<file path="config.mk">
export PLATFORM = ihp-sg13g2
export DESIGN_NAME = adder_arbiter
export DESIGN_NICKNAME = d
export VERILOG_FILES = /design/src/rtl/adder_arbiter.sv
export SDC_FILE = /design/constraint.sdc
export NUM_CORES = 1
export LEC_CHECK = 0
export BUFFER_PORTS_ARGS = -buffer_cell sg13g2_buf_2
export CAP_MARGIN = 5
export CORE_ASPECT_RATIO = 0.5
export CORE_MARGIN = 25
export CORE_UTILIZATION = 40
export DETAILED_ROUTE_END_ITERATION = 8
export PLACE_DENSITY = 0.75
export SLEW_MARGIN = 10
export SYNTH_ARGS = -nofsm -noshare
export SYNTH_HDL_FRONTEND = slang
export SYNTH_SLANG_ARGS = --single-unit
</file>
<file path="constraint.sdc">
create_clock -name clk -period 6.3 [get_ports clk]
set_clock_uncertainty 0.15 [all_clocks]
set_input_delay 0.315 -clock clk [delete_from_list [all_inputs] [get_ports clk]]
set_output_delay 0.315 -clock clk [all_outputs]
set_load 0.02 [all_outputs]
</file>
<file path="src/rtl/adder_arbiter.sv">
// Round-robin arbiter sharing one external combinational adder among NUM_REQ requesters.
// Optional grant/carry-out statistics counters are enabled with `define ADDER_ARB_STATS_EN.
module adder_arbiter #(
    parameter int unsigned WIDTH   = 32,
    parameter int unsigned NUM_REQ = 4,
    parameter int unsigned ID_W    = 2
) (
    input  logic                       clk,
    input  logic                       rst,
    input  logic [NUM_REQ-1:0]         req_valid,
    output logic [NUM_REQ-1:0]         req_ready,
    input  logic [NUM_REQ*WIDTH-1:0]   req_a,
    input  logic [NUM_REQ*WIDTH-1:0]   req_b,
    output logic [WIDTH-1:0]           add_a,
    output logic [WIDTH-1:0]           add_b,
    input  logic [WIDTH:0]             add_result,
    output logic                       resp_valid,
    input  logic                       resp_ready,
    output logic [WIDTH:0]             resp_data,
    output logic [ID_W-1:0]            resp_id,
    output logic                       busy
`ifdef ADDER_ARB_STATS_EN
    ,
    output logic [15:0]                grant_count,
    output logic [15:0]                ovf_count
`endif
);

    localparam int unsigned RES_W = WIDTH + 1;
    localparam int unsigned CNT_W = 16;

    typedef enum logic [1:0] {
        IDLE = 2'd0,
        CALC = 2'd1,
        RESP = 2'd2
    } state_t;

    state_t             state_q, state_d;
    logic [ID_W-1:0]    last_q, last_d;
    logic [WIDTH-1:0]   add_a_q, add_a_d;
    logic [WIDTH-1:0]   add_b_q, add_b_d;
    logic [RES_W-1:0]   resp_data_q, resp_data_d;
    logic [ID_W-1:0]    resp_id_q, resp_id_d;
    logic               resp_valid_q, resp_valid_d;
    logic               busy_q, busy_d;

    logic [WIDTH-1:0]   op_a [NUM_REQ];
    logic [WIDTH-1:0]   op_b [NUM_REQ];
    logic               found_c;
    logic [ID_W-1:0]    win_c;

`ifdef ADDER_ARB_STATS_EN
    logic [CNT_W-1:0]   grant_cnt_q, grant_cnt_d;
    logic [CNT_W-1:0]   ovf_cnt_q, ovf_cnt_d;
`endif

    for (genvar g = 0; g < NUM_REQ; g++) begin : g_unpack
        assign op_a[g] = req_a[g*WIDTH +: WIDTH];
        assign op_b[g] = req_b[g*WIDTH +: WIDTH];
    end

    // Round-robin pick: indices above last first, then wrap to 0..last.
    always_comb begin
        found_c = 1'b0;
        win_c   = '0;
        for (int unsigned i = 0; i < NUM_REQ; i++) begin
            if (!found_c && (i > 32'(last_q)) && req_valid[i]) begin
                found_c = 1'b1;
                win_c   = ID_W'(i);
            end
        end
        for (int unsigned i = 0; i < NUM_REQ; i++) begin
            if (!found_c && (i <= 32'(last_q)) && req_valid[i]) begin
                found_c = 1'b1;
                win_c   = ID_W'(i);
            end
        end
    end

    always_comb begin
        state_d      = state_q;
        last_d       = last_q;
        add_a_d      = add_a_q;
        add_b_d      = add_b_q;
        resp_data_d  = resp_data_q;
        resp_id_d    = resp_id_q;
        resp_valid_d = resp_valid_q;
        req_ready    = '0;
`ifdef ADDER_ARB_STATS_EN
        grant_cnt_d  = grant_cnt_q;
        ovf_cnt_d    = ovf_cnt_q;
`endif
        unique case (state_q)
            IDLE: begin
                if (found_c) begin
                    req_ready[win_c] = 1'b1;
                    add_a_d          = op_a[win_c];
                    add_b_d          = op_b[win_c];
                    resp_id_d        = win_c;
                    last_d           = win_c;
                    state_d          = CALC;
`ifdef ADDER_ARB_STATS_EN
                    if (grant_cnt_q != '1) grant_cnt_d = grant_cnt_q + CNT_W'(1);
`endif
                end
            end
            CALC: begin
                resp_data_d  = add_result;
                resp_valid_d = 1'b1;
                state_d      = RESP;
`ifdef ADDER_ARB_STATS_EN
                if (add_result[WIDTH] && (ovf_cnt_q != '1)) ovf_cnt_d = ovf_cnt_q + CNT_W'(1);
`endif
            end
            RESP: begin
                if (resp_ready) begin
                    resp_valid_d = 1'b0;
                    state_d      = IDLE;
                end
            end
            default: state_d = IDLE;
        endcase
        busy_d = (state_d != IDLE);
    end

    always_ff @(posedge clk or posedge rst) begin
        if (rst) begin
            state_q      <= IDLE;
            last_q       <= ID_W'(NUM_REQ - 1);
            add_a_q      <= '0;
            add_b_q      <= '0;
            resp_data_q  <= '0;
            resp_id_q    <= '0;
            resp_valid_q <= 1'b0;
            busy_q       <= 1'b0;
`ifdef ADDER_ARB_STATS_EN
            grant_cnt_q  <= '0;
            ovf_cnt_q    <= '0;
`endif
        end else begin
            state_q      <= state_d;
            last_q       <= last_d;
            add_a_q      <= add_a_d;
            add_b_q      <= add_b_d;
            resp_data_q  <= resp_data_d;
            resp_id_q    <= resp_id_d;
            resp_valid_q <= resp_valid_d;
            busy_q       <= busy_d;
`ifdef ADDER_ARB_STATS_EN
            grant_cnt_q  <= grant_cnt_d;
            ovf_cnt_q    <= ovf_cnt_d;
`endif
        end
    end

    assign add_a      = add_a_q;
    assign add_b      = add_b_q;
    assign resp_data  = resp_data_q;
    assign resp_id    = resp_id_q;
    assign resp_valid = resp_valid_q;
    assign busy       = busy_q;
`ifdef ADDER_ARB_STATS_EN
    assign grant_count = grant_cnt_q;
    assign ovf_count   = ovf_cnt_q;
`endif

endmodule

</file>
==> qor.txt, run 1 <==
Mean Syn Cell Area: 17.7 um2
DRC viols: 0
largest net degree at the start of global routing: 17
fmax: 0.483 GHz
Setup WS post-layout: 4.23 ns
Hold Fails Final Rpt: 0
Sequential Power Share: 41.4%
Final TNS setup: 0 ns
initial antenna violation count: 0
Iter 0 DRT Violations: 624
routed length per instance: 35.5 um
Nets: 1384
Synth top area share: 45.4%
RSZ-0062 raised after global routing: no
#FFs+latches synth: 105
CTS H-tree depth: 4
DR WL Metal3: 12700 um
vias in the first global route: 6765
Post-CTS Setup Bufs: 0
CP Launch Type: flop
DP Cell Count: 1069
worst-path maximum fanout: 8
area leader, netlist: dfrbpq_1
Final Cell Area: 15200 um2
failing checks: fanout limit
CTS resizes: 0
Slew Viols, Final: 0
Hold Crit Class: primary input to flop
Initial Utilization: 40.7%
well-tap cell count: 0
CTS tree: built
cts bufs inserted: 17
antenna viol nets, final: 0
P_sw: 1.27 mW
Leak: 894 nW
final setup fails: 0
Worst-Margin Slew: 0.350 ns
die height: 169 um
Core ar.: 27800 um2
die span in x: 288 um
Worst EP arrival: 2.08 ns
status: finished, violations left
hold slack: 0.0598 ns
Non-Filler Instances: 1093
Cell variety after synth: 31
max-cap check violation count: 0
Post-synth top flop: dfrbpq_1
Int Power: 2.46 mW
logic gate share of total power: 42.9%
sequential share of the synthesized area: 45.4%
Rows: 31
final WL: 38800 um
grt total ovfl: 0
top cells by area, synth: dfrbpq_1 45%, o21ai_1 16%, a221oi_1 8.2%
die area: 48600 um2
Placer Congestion: 0.561
Syn Nets: 934
synthesis-to-finish area growth: 34.4%
drt via density: 6.28
Slew Limit Headroom: 86.1%
CTS Hold Bufs: 0
clock-pin transition on the worst setup and hold timing paths: 0.03 ns
DR vias: 6860
global-route usage over all layers: 10.1%
Max Buffers Root-to-Sink: 2
Skew-Pair Late Insertion Delay: 0.29 ns
Critical Path Sink Type: flop
clock power share: 15.6%
Detailed Routing Iterations Pass 1: 5
Clock Root Buffer: buf_8
count of input and output buffers: 400
dpl cell area: 14400 um2
final core occ: 54.7%
worst vdd ir: 0.00355 V
CP Data Required Time: 6.31 ns
Boundary Pins: 401
first-pass GRT wire length: 55400 um
Final Critical Period: 2.07 ns
Metal4 wire len: 1950 um
max-fanout violation count: 1
pwr/cell area: 245 nW/um2
sw frac: 34.0%
Tcrit/Tclk final: 32.9%
# clock sinks: 105
dpl hpwl: 33100 um
pre-CTS WS: 4.13 ns
Syn Std Cell Area: 11300 um2
total chip power: 3.73 mW
Post-Syn Instances: 638
Metal2 Routed Length: 24100 um
ratio of cells with drive above 1 in the final layout: 38.8%
WS Path Type: flop to flop
ANT cells: 0
Synthesis Warnings: 1
Filler Cell Count: 1584
[critical path, cell delays in order (launching register included)]
cell	delay, ns
dfrbpq_1	0.24
mux2_1	0.19
a22oi_1	0.15
and2_2	0.19
buf_1	0.19
buf_1	0.21
buf_1	0.21
buf_1	0.21
o21ai_1	0.10
o21ai_1	0.09
[routing by layer]
layer | vias up | GRT usage (%) | share of wire, %
Metal5 | - | 0 | 0
Metal4 | 0 | 0.0710 | 5.0
Metal3 | 337 | 12.0 | 33
Metal2 | 3206 | 30.3 | 62
Metal1 | 3317 | - | -
[layout by cell type, fill, tap and decap left out, types with 4 or more instances in the layout]
| cell type | Yosys | layout |
|---|---|---|
| a221oi_1 | 64 | 64 |
| a22oi_1 | 4 | 4 |
| and2_1 | 64 | 64 |
| buf_1 | 9 | 92 |
| buf_16 | 14 | 16 |
| buf_2 | 24 | 400 |
| dfrbpq_1 | 105 | 105 |
| inv_1 | 6 | 13 |
| mux2_1 | 36 | 36 |
| nand2_1 | 6 | 6 |
| nand2b_1 | 70 | 70 |
| o21ai_1 | 196 | 196 |
[cell usage after synthesis, types with 2 or more instances]
library cell / n
o21ai_1: 196
dfrbpq_1: 105
nand2b_1: 70
a221oi_1: 64
and2_1: 64
mux2_1: 36
buf_2: 24
buf_16: 14
buf_1: 9
buf_8: 8
buf_4: 6
inv_1: 6
nand2_1: 6
a22oi_1: 4
a21o_1: 3
nand3_1: 3
nor2b_1: 3
or2_1: 3
a21oi_1: 2
[worst paths after layout]
| kind | start | to | slack (ns) | depth (start not counted) |
|---|---|---|---|---|
| setup / recovery | last_q[1] | add_a[9] | 4.23 | 9 |
| hold / removal | add_result[21] | resp_data[21] | 0.06 | 2 |
| setup reg to reg | last_q[1] | add_a[9] | 4.23 | 9 |
| hold reg to reg | resp_id[1] | resp_id[1] | 0.14 | 2 |
| max in group asynchronous | rst | add_a[14] | 4.83 | 6 |
| min in group asynchronous | rst | add_a[0] | 0.22 | 2 |
[cell type report]
class	count	area (um2)	share of cell area, %
inverters	7	39.9	0.262
clock inverters	7	38.1	0.251
clock buffers	17	749	4.93
flip-flops and latches	105	5140	33.8
multi-input cells	465	4940	32.5
repair buffers	492	4300	28.2
[kinds of logic (layout without fill, tap and decap cells)]
| logic type | Yosys count | in the layout | share of synthesized area [%] |
|---|---|---|---|
| flip-flops | 105 | 105 | 45.4 |
| multiplexers | 36 | 36 | 5.77 |
| AND/OR/NAND/NOR | 159 | 159 | 13.0 |
| buffers and inverters | 68 | 523 | 10.9 |
| AO/OA/AOI/OAI | 270 | 270 | 24.9 |
[sequential cells by signal (all words and copies together), names as in the netlist]
| register | cells |
|---|---|
| resp_id | 2 |
| busy | 1 |
| add_b | 32 |
| state_q | 2 |
| add_a | 32 |
| resp_data | 33 |
| resp_valid | 1 |
| last_q | 2 |
[power groups by stage]
stage	registers, mW	logic (mW)	clock network, mW
floorplan	1.69	1.02	0
detailed placement	1.55	1.60	0
global route	1.58	1.76	0.626
global placement	1.54	1.57	0
finish	1.54	1.60	0.583
CTS	1.54	1.60	0.599
(Power assumes the default switching activity.)
==> run 2: changes to the inputs <==
Clock period 6.3 ns to 1.92 ns, I/O delays scaled along.
==> qor.txt, run 2 (same netlist as run 1, synthesis figures left out) <==
status: finished, violations left
failing checks: fanout limit
Worst EP arrival: 1.89 ns (-0.19 ns)
cell type group with the largest total delay on the critical path: buffers and inverters
pwr/cell area: 690 nW/um2 (+180%)
clock power share: 13.8% (-1.8 points)
final WL: 52300 um (+35%)
CTS tree: built
Leak: 717 nW (-20%)
Placer Congestion: 0.566 (+0.84%)
logic gate share of total power: 49.4% (+6.5 points)
count of input and output buffers: 400 (unchanged)
sw frac: 34.2% (+0.27 points)
vias in the first global route: 8158 (+21%)
die span in x: 288 um (unchanged)
final setup fails: 0 (unchanged)
Worst R2R End: add_b[3]
Crit path depth: 8 (-1)
WS Path Type: flop to flop
synthesis-to-finish area growth: 78.2%
Slew Viols, Final: 0 (unchanged)
DR vias: 9088 (+32%)
Worst-Margin Slew: 0.275 ns (-0.0751 ns)
routed length per instance: 37.1 um (+4.6%)
ANT cells: 0 (unchanged)
die height: 169 um (unchanged)
Sequential Power Share: 36.8% (-4.6 points)
Initial Utilization: 40.7% (unchanged)
most frequent cells in the layout: 424 x buf_2, 279 x dlygate4sd3_1, 196 x o21ai_1, 103 x dfrbpq_1, 97 x buf_1
initial antenna violation count: 0 (unchanged)
fmax: 0.532 GHz (+10%)
register-to-register setup slack: 0.04 ns (-4.19 ns)
max reg flops: 33 (unchanged)
Detailed Routing Iterations Pass 1: 5 (unchanged)
Hold Path Stages: 5 (+3)
first-pass GRT wire length: 67300 um (+22%)
Filler Cell Count: 1131 (-29%)
most common cell after layout, fill and taps aside: buf_2
crit-path cells: buf_2, o21ai_1, nand2_1, a21oi_2, buf_1, a221oi_1, dlygate4sd3_1, o21ai_1
ratio of cells with drive above 1 in the final layout: 32.6% (-6.1 points)
cts bufs inserted: 17 (unchanged)
antenna viol nets, final: 0 (unchanged)
hold_sp: req_valid[2]
Boundary Pins: 401 (unchanged)
Slew Limit Headroom: 89.0% (+3.0 points)
Critical Path Sink Type: flop
CTS H-tree depth: 4 (unchanged)
Int Power: 9.16 mW (+270%)
reg-to-reg critical path startpoint: last_q[1]
Final TNS setup: 0 ns (unchanged)
DRC viols: 0 (unchanged)
Worst path max stage delay: 0.45 ns (+0.21 ns)
largest net degree at the start of global routing: 17 (unchanged)
grt total ovfl: 0 (unchanged)
drt via density: 6.45 (+2.8%)
CP Launch Type: flop
max-cap check violation count: 0 (unchanged)
clock-pin transition on the worst setup and hold timing paths: 0.03 ns (about the same)
# clock sinks: 105 (unchanged)
Skew-Pair Late Insertion Delay: 0.29 ns (about the same)
total chip power: 13.9 mW (+270%)
worst-path maximum fanout: 7 (-1)
Critical-path top delay cell: dlygate4sd3_1
Core ar.: 27800 um2 (unchanged)
Rows: 31 (unchanged)
Nets: 1700 (+23%)
worst vdd ir: 0.0112 V (+220%)
Max Buffers Root-to-Sink: 2 (unchanged)
Iter 0 DRT Violations: 1093 (+75%)
global-route usage over all layers: 12.5% (+2.4 points)
CP Data Required Time: 1.93 ns (-4.38 ns)
worst hold path endpoint: last_q[0]
Critical path buffers and inverters: 3 (-1)
P_sw: 4.77 mW (+280%)
Final Critical Period: 1.88 ns (-0.193 ns)
Hold Fails Final Rpt: 0 (unchanged)
dpl hpwl: 34400 um (+4.0%)
die area: 48600 um2 (unchanged)
Hold Crit Class: primary input to flop
Worst Reg-to-Reg Cells: 8 (-1)
Clock Root Buffer: buf_8
most used cell, CP: o21ai_1
Tcrit/Tclk final: 97.9% (+65 points)
max-fanout violation count: 1 (unchanged)
well-tap cell count: 0 (unchanged)
## run 2: cell type report
| type | count | area, um2 | share of cell area, % |
|---|---|---|---|
| timing repair buffer | 808 | 9250 | 45.8 |
| sequential | 105 | 5150 | 25.5 |
| multi-input combinational | 465 | 4950 | 24.5 |
| clock buffer | 17 | 749 | 3.71 |
| inverter | 7 | 41.7 | 0.207 |
| clock inverter | 7 | 38.1 | 0.189 |
## run 2: per-stage QoR
step / cells / cell area, um2 / hold slack [ns] / worst slack [ns] / util, %
final: 1409 / 20200 / 0.122 / 0.0411 / 72.6
after global routing: 1409 / 20200 / 0.137 / -0.0258 / 72.6
after CTS: 1342 / 19100 / -0.124 / 0.00762 / 68.9
after detailed placement: 1094 / 14700 / 0.138 / 0.239 / 52.9
after global placement: 1093 / 14700 / 0.124 / 0.341 / 52.9
after floorplan: 638 / 11300 / 0.0752 / 0.547 / -
## run 2: per-layer routing
metal / up-vias / global-route usage, % / wire [um]
Metal1: 3955 / - / -
Metal2: 4244 / 36.6 / 29100
Metal3: 885 / 13.2 / 15100
Metal4: 4 / 2.91 / 8020
Metal5: - / 0 / 8
## run 2: worst max-delay path by stage
| stage | startpoint | endpoint | slack (ns) |
|---|---|---|---|
| after floorplan | rst | add_a[0] | 0.55 |
| after global placement | req_valid[3] | add_a[23] | 0.34 |
| after detailed placement | req_valid[1] | add_b[21] | 0.24 |
| after CTS | last_q[1] | add_a[20] | 0.008 |
| after global routing | last_q[1] | add_a[2] | -0.03 |
| final | last_q[1] | add_b[3] | 0.04 |
## run 2: power by group through the flow
stage                     Sequential, mW  Clock [mW]  Combinational [mW]
after floorplan                     5.53           0                3.33
after global placement              5.05           0                5.29
after detailed placement            5.08           0                5.41
after CTS                           5.07        1.96                6.32
after global routing                5.21        2.03                7.36
final                               5.12        1.93                6.88
## run 2: tightest hold or removal path, cell delays in order
cell     delay, ns
buf_2         0.10
nand2_1       0.06
a22oi_1       0.11
nand3_1       0.08
o21ai_1       0.06
## run 2: what timing repair did
item,in CTS,in global routing
setup buffers,0,13
hold buffers,224,55
endpoints found under the hold margin,102,47
endpoints found under the setup margin,0,37
resized for setup,0,11
==> run 3: changes to the inputs <==
Settings changed: GPL_TIMING_DRIVEN set to 0.
==> qor.txt, run 3 (same netlist as run 1, synthesis figures left out) <==
Rows: 31 (unchanged)
Final Critical Period: 1.89 ns (+0.0101 ns)
Leak: 694 nW (-3.2%)
worst vdd ir: 0.00925 V (-18%)
Critical-path top delay cell: buf_1
ANT cells: 0 (unchanged)
Worst EP arrival: 1.88 ns (about the same)
Worst path max stage delay: 0.22 ns (-0.23 ns)
crit-path cells: buf_8, buf_2, a22oi_1, and2_2, buf_16, buf_4, buf_16, buf_1, o21ai_1, o21ai_1
Core ar.: 27800 um2 (unchanged)
Iter 0 DRT Violations: 1201 (+9.9%)
antenna viol nets, final: 0 (unchanged)
max reg flops: 33 (unchanged)
cts bufs inserted: 17 (unchanged)
die area: 48600 um2 (unchanged)
worst-path maximum fanout: 8 (+1)
CP Data Required Time: 1.91 ns (-0.02 ns)
Tcrit/Tclk final: 98.4% (+0.53 points)
Critical Path Sink Type: flop
Final TNS setup: 0 ns (unchanged)
final setup fails: 0 (unchanged)
# clock sinks: 105 (unchanged)
routed length per instance: 39.7 um (+6.9%)
Clock Root Buffer: buf_8
status: finished, violations left
largest net degree at the start of global routing: 17 (unchanged)
CTS tree: built
CTS H-tree depth: 4 (unchanged)
Detailed Routing Iterations Pass 1: 5 (unchanged)
DR vias: 9423 (+3.7%)
Critical path buffers and inverters: 6 (+3)
Hold Crit Class: primary input to flop
DRC viols: 0 (unchanged)
Slew Limit Headroom: 88.5% (-0.50 points)
die span in x: 288 um (unchanged)
die height: 169 um (unchanged)
cell type group with the largest total delay on the critical path: buffers and inverters
initial antenna violation count: 0 (unchanged)
Boundary Pins: 401 (unchanged)
Nets: 1713 (+0.76%)
failing checks: hold timing, fanout limit
Slew Viols, Final: 0 (unchanged)
max-fanout violation count: 1 (unchanged)
ratio of cells with drive above 1 in the final layout: 34.5% (+1.9 points)
vias in the first global route: 8491 (+4.1%)
Worst-Margin Slew: 0.287 ns (+0.0126 ns)
pwr/cell area: 672 nW/um2 (-2.6%)
most common cell after layout, fill and taps aside: buf_2
WS Path Type: flop to flop
Skew-Pair Late Insertion Delay: 0.30 ns (about the same)
hold slack: -0.0248 ns (-0.146 ns)
well-tap cell count: 0 (unchanged)
max-cap check violation count: 0 (unchanged)
count of input and output buffers: 397 (-0.75%)
fmax: 0.529 GHz (-0.53%)
Initial Utilization: 40.7% (unchanged)
most frequent cells in the layout: 434 x buf_2, 289 x dlygate4sd3_1, 196 x o21ai_1, 104 x dfrbpq_1, 70 x nand2b_1
CP Launch Type: flop
Placer Congestion: 0.575 (+1.7%)
grt total ovfl: 0 (unchanged)
dpl hpwl: 36400 um (+5.7%)
synthesis-to-finish area growth: 85.6%
drt via density: 6.63 (+2.7%)
global-route usage over all layers: 13.5% (+1.0 points)
Max Buffers Root-to-Sink: 2 (unchanged)
first-pass GRT wire length: 72300 um (+7.4%)
final WL: 56400 um (+7.9%)
clock-pin transition on the worst setup and hold timing paths: 0.03 ns (about the same)
Hold Fails Final Rpt: 2 (+2)
==> run 3: cell count changes in the layout (fill, tap and decap cells not counted), moves of 4 or more <==
cell,before,now
buf_1,97,67
buf_8,4,9
buf_16,16,30
buf_2,424,434
dlygate4sd3_1,279,289
buf_4,5,9
==> run 3: through the flow <==
step / total power [mW] / setup slack (ns) / util [%] / instance area [um2] / cells
after floorplan: 8.86 / 0.547 / - / 11300 / 638
after global placement: 10.8 / 0.0321 / 53.7 / 14900 / 1035
after detailed placement: 11.2 / -0.190 / 55.6 / 15500 / 1109
after CTS: 13.5 / 0.00284 / 71.9 / 20000 / 1360
after global routing: 14.7 / -0.0559 / 75.6 / 21000 / 1422
final: 14.1 / 0.0310 / 75.6 / 21000 / 1422
==> run 3: what timing repair did <==
action / 4_1_cts / 5_1_grt
setup buffers: 0 / 0
resized for setup: 6 / 14
setup endpoints to repair: 55 / 58
hold buffers: 227 / 62
hold endpoints to repair: 101 / 59
pin swaps: 0 / 1
==> run 3: worst paths after layout <==
path | startpoint | slack (ns) | end | cells past startpoint
hold / removal | req_b[9] | -0.02 | add_b[9] | 3
hold reg to reg | resp_id[1] | 0.14 | resp_id[1] | 2
max in group asynchronous | rst | 0.98 | last_q[1] | 5
setup reg to reg | last_q[1] | 0.03 | add_a[5] | 10
min in group asynchronous | rst | 0.09 | last_q[0] | 3
setup / recovery | last_q[1] | 0.03 | add_a[5] | 10
==> run 3: layout make-up <==
type                            instances  area [um2]
Inverter                                7        41.7
Multi-Input combinational cell        465        4940
Timing Repair Buffer                  760        8900
Clock buffer                           17         749
Fill cell                            1037        6770
Sequential cell                       105        5150
Buffer                                 61        1190
Clock inverter                          7        38.1
==> run 3: per-layer routing <==
layer / vias up / global-route usage [%] / wire (um)
Metal5: - / 0 / 23
Metal4: 10 / 3.39 / 9610
Metal3: 997 / 14.7 / 17000
Metal2: 4427 / 38.7 / 29800
Metal1: 3989 / - / -
==> run 3: power by group <==
group,internal [mW],switching (mW)
combinational,3.32,3.76
sequential,4.56,0.533
clock,1.26,0.699
total,9.14,4.99
==> run 3: worst reg2reg max path, stage delays in order (launching register included) <==
cell	delay [ns]
dfrbpq_2	0.20
buf_8	0.08
buf_2	0.11
a22oi_1	0.18
and2_2	0.18
buf_16	0.08
buf_4	0.17
buf_16	0.11
buf_1	0.22
o21ai_1	0.11
o21ai_1	0.15
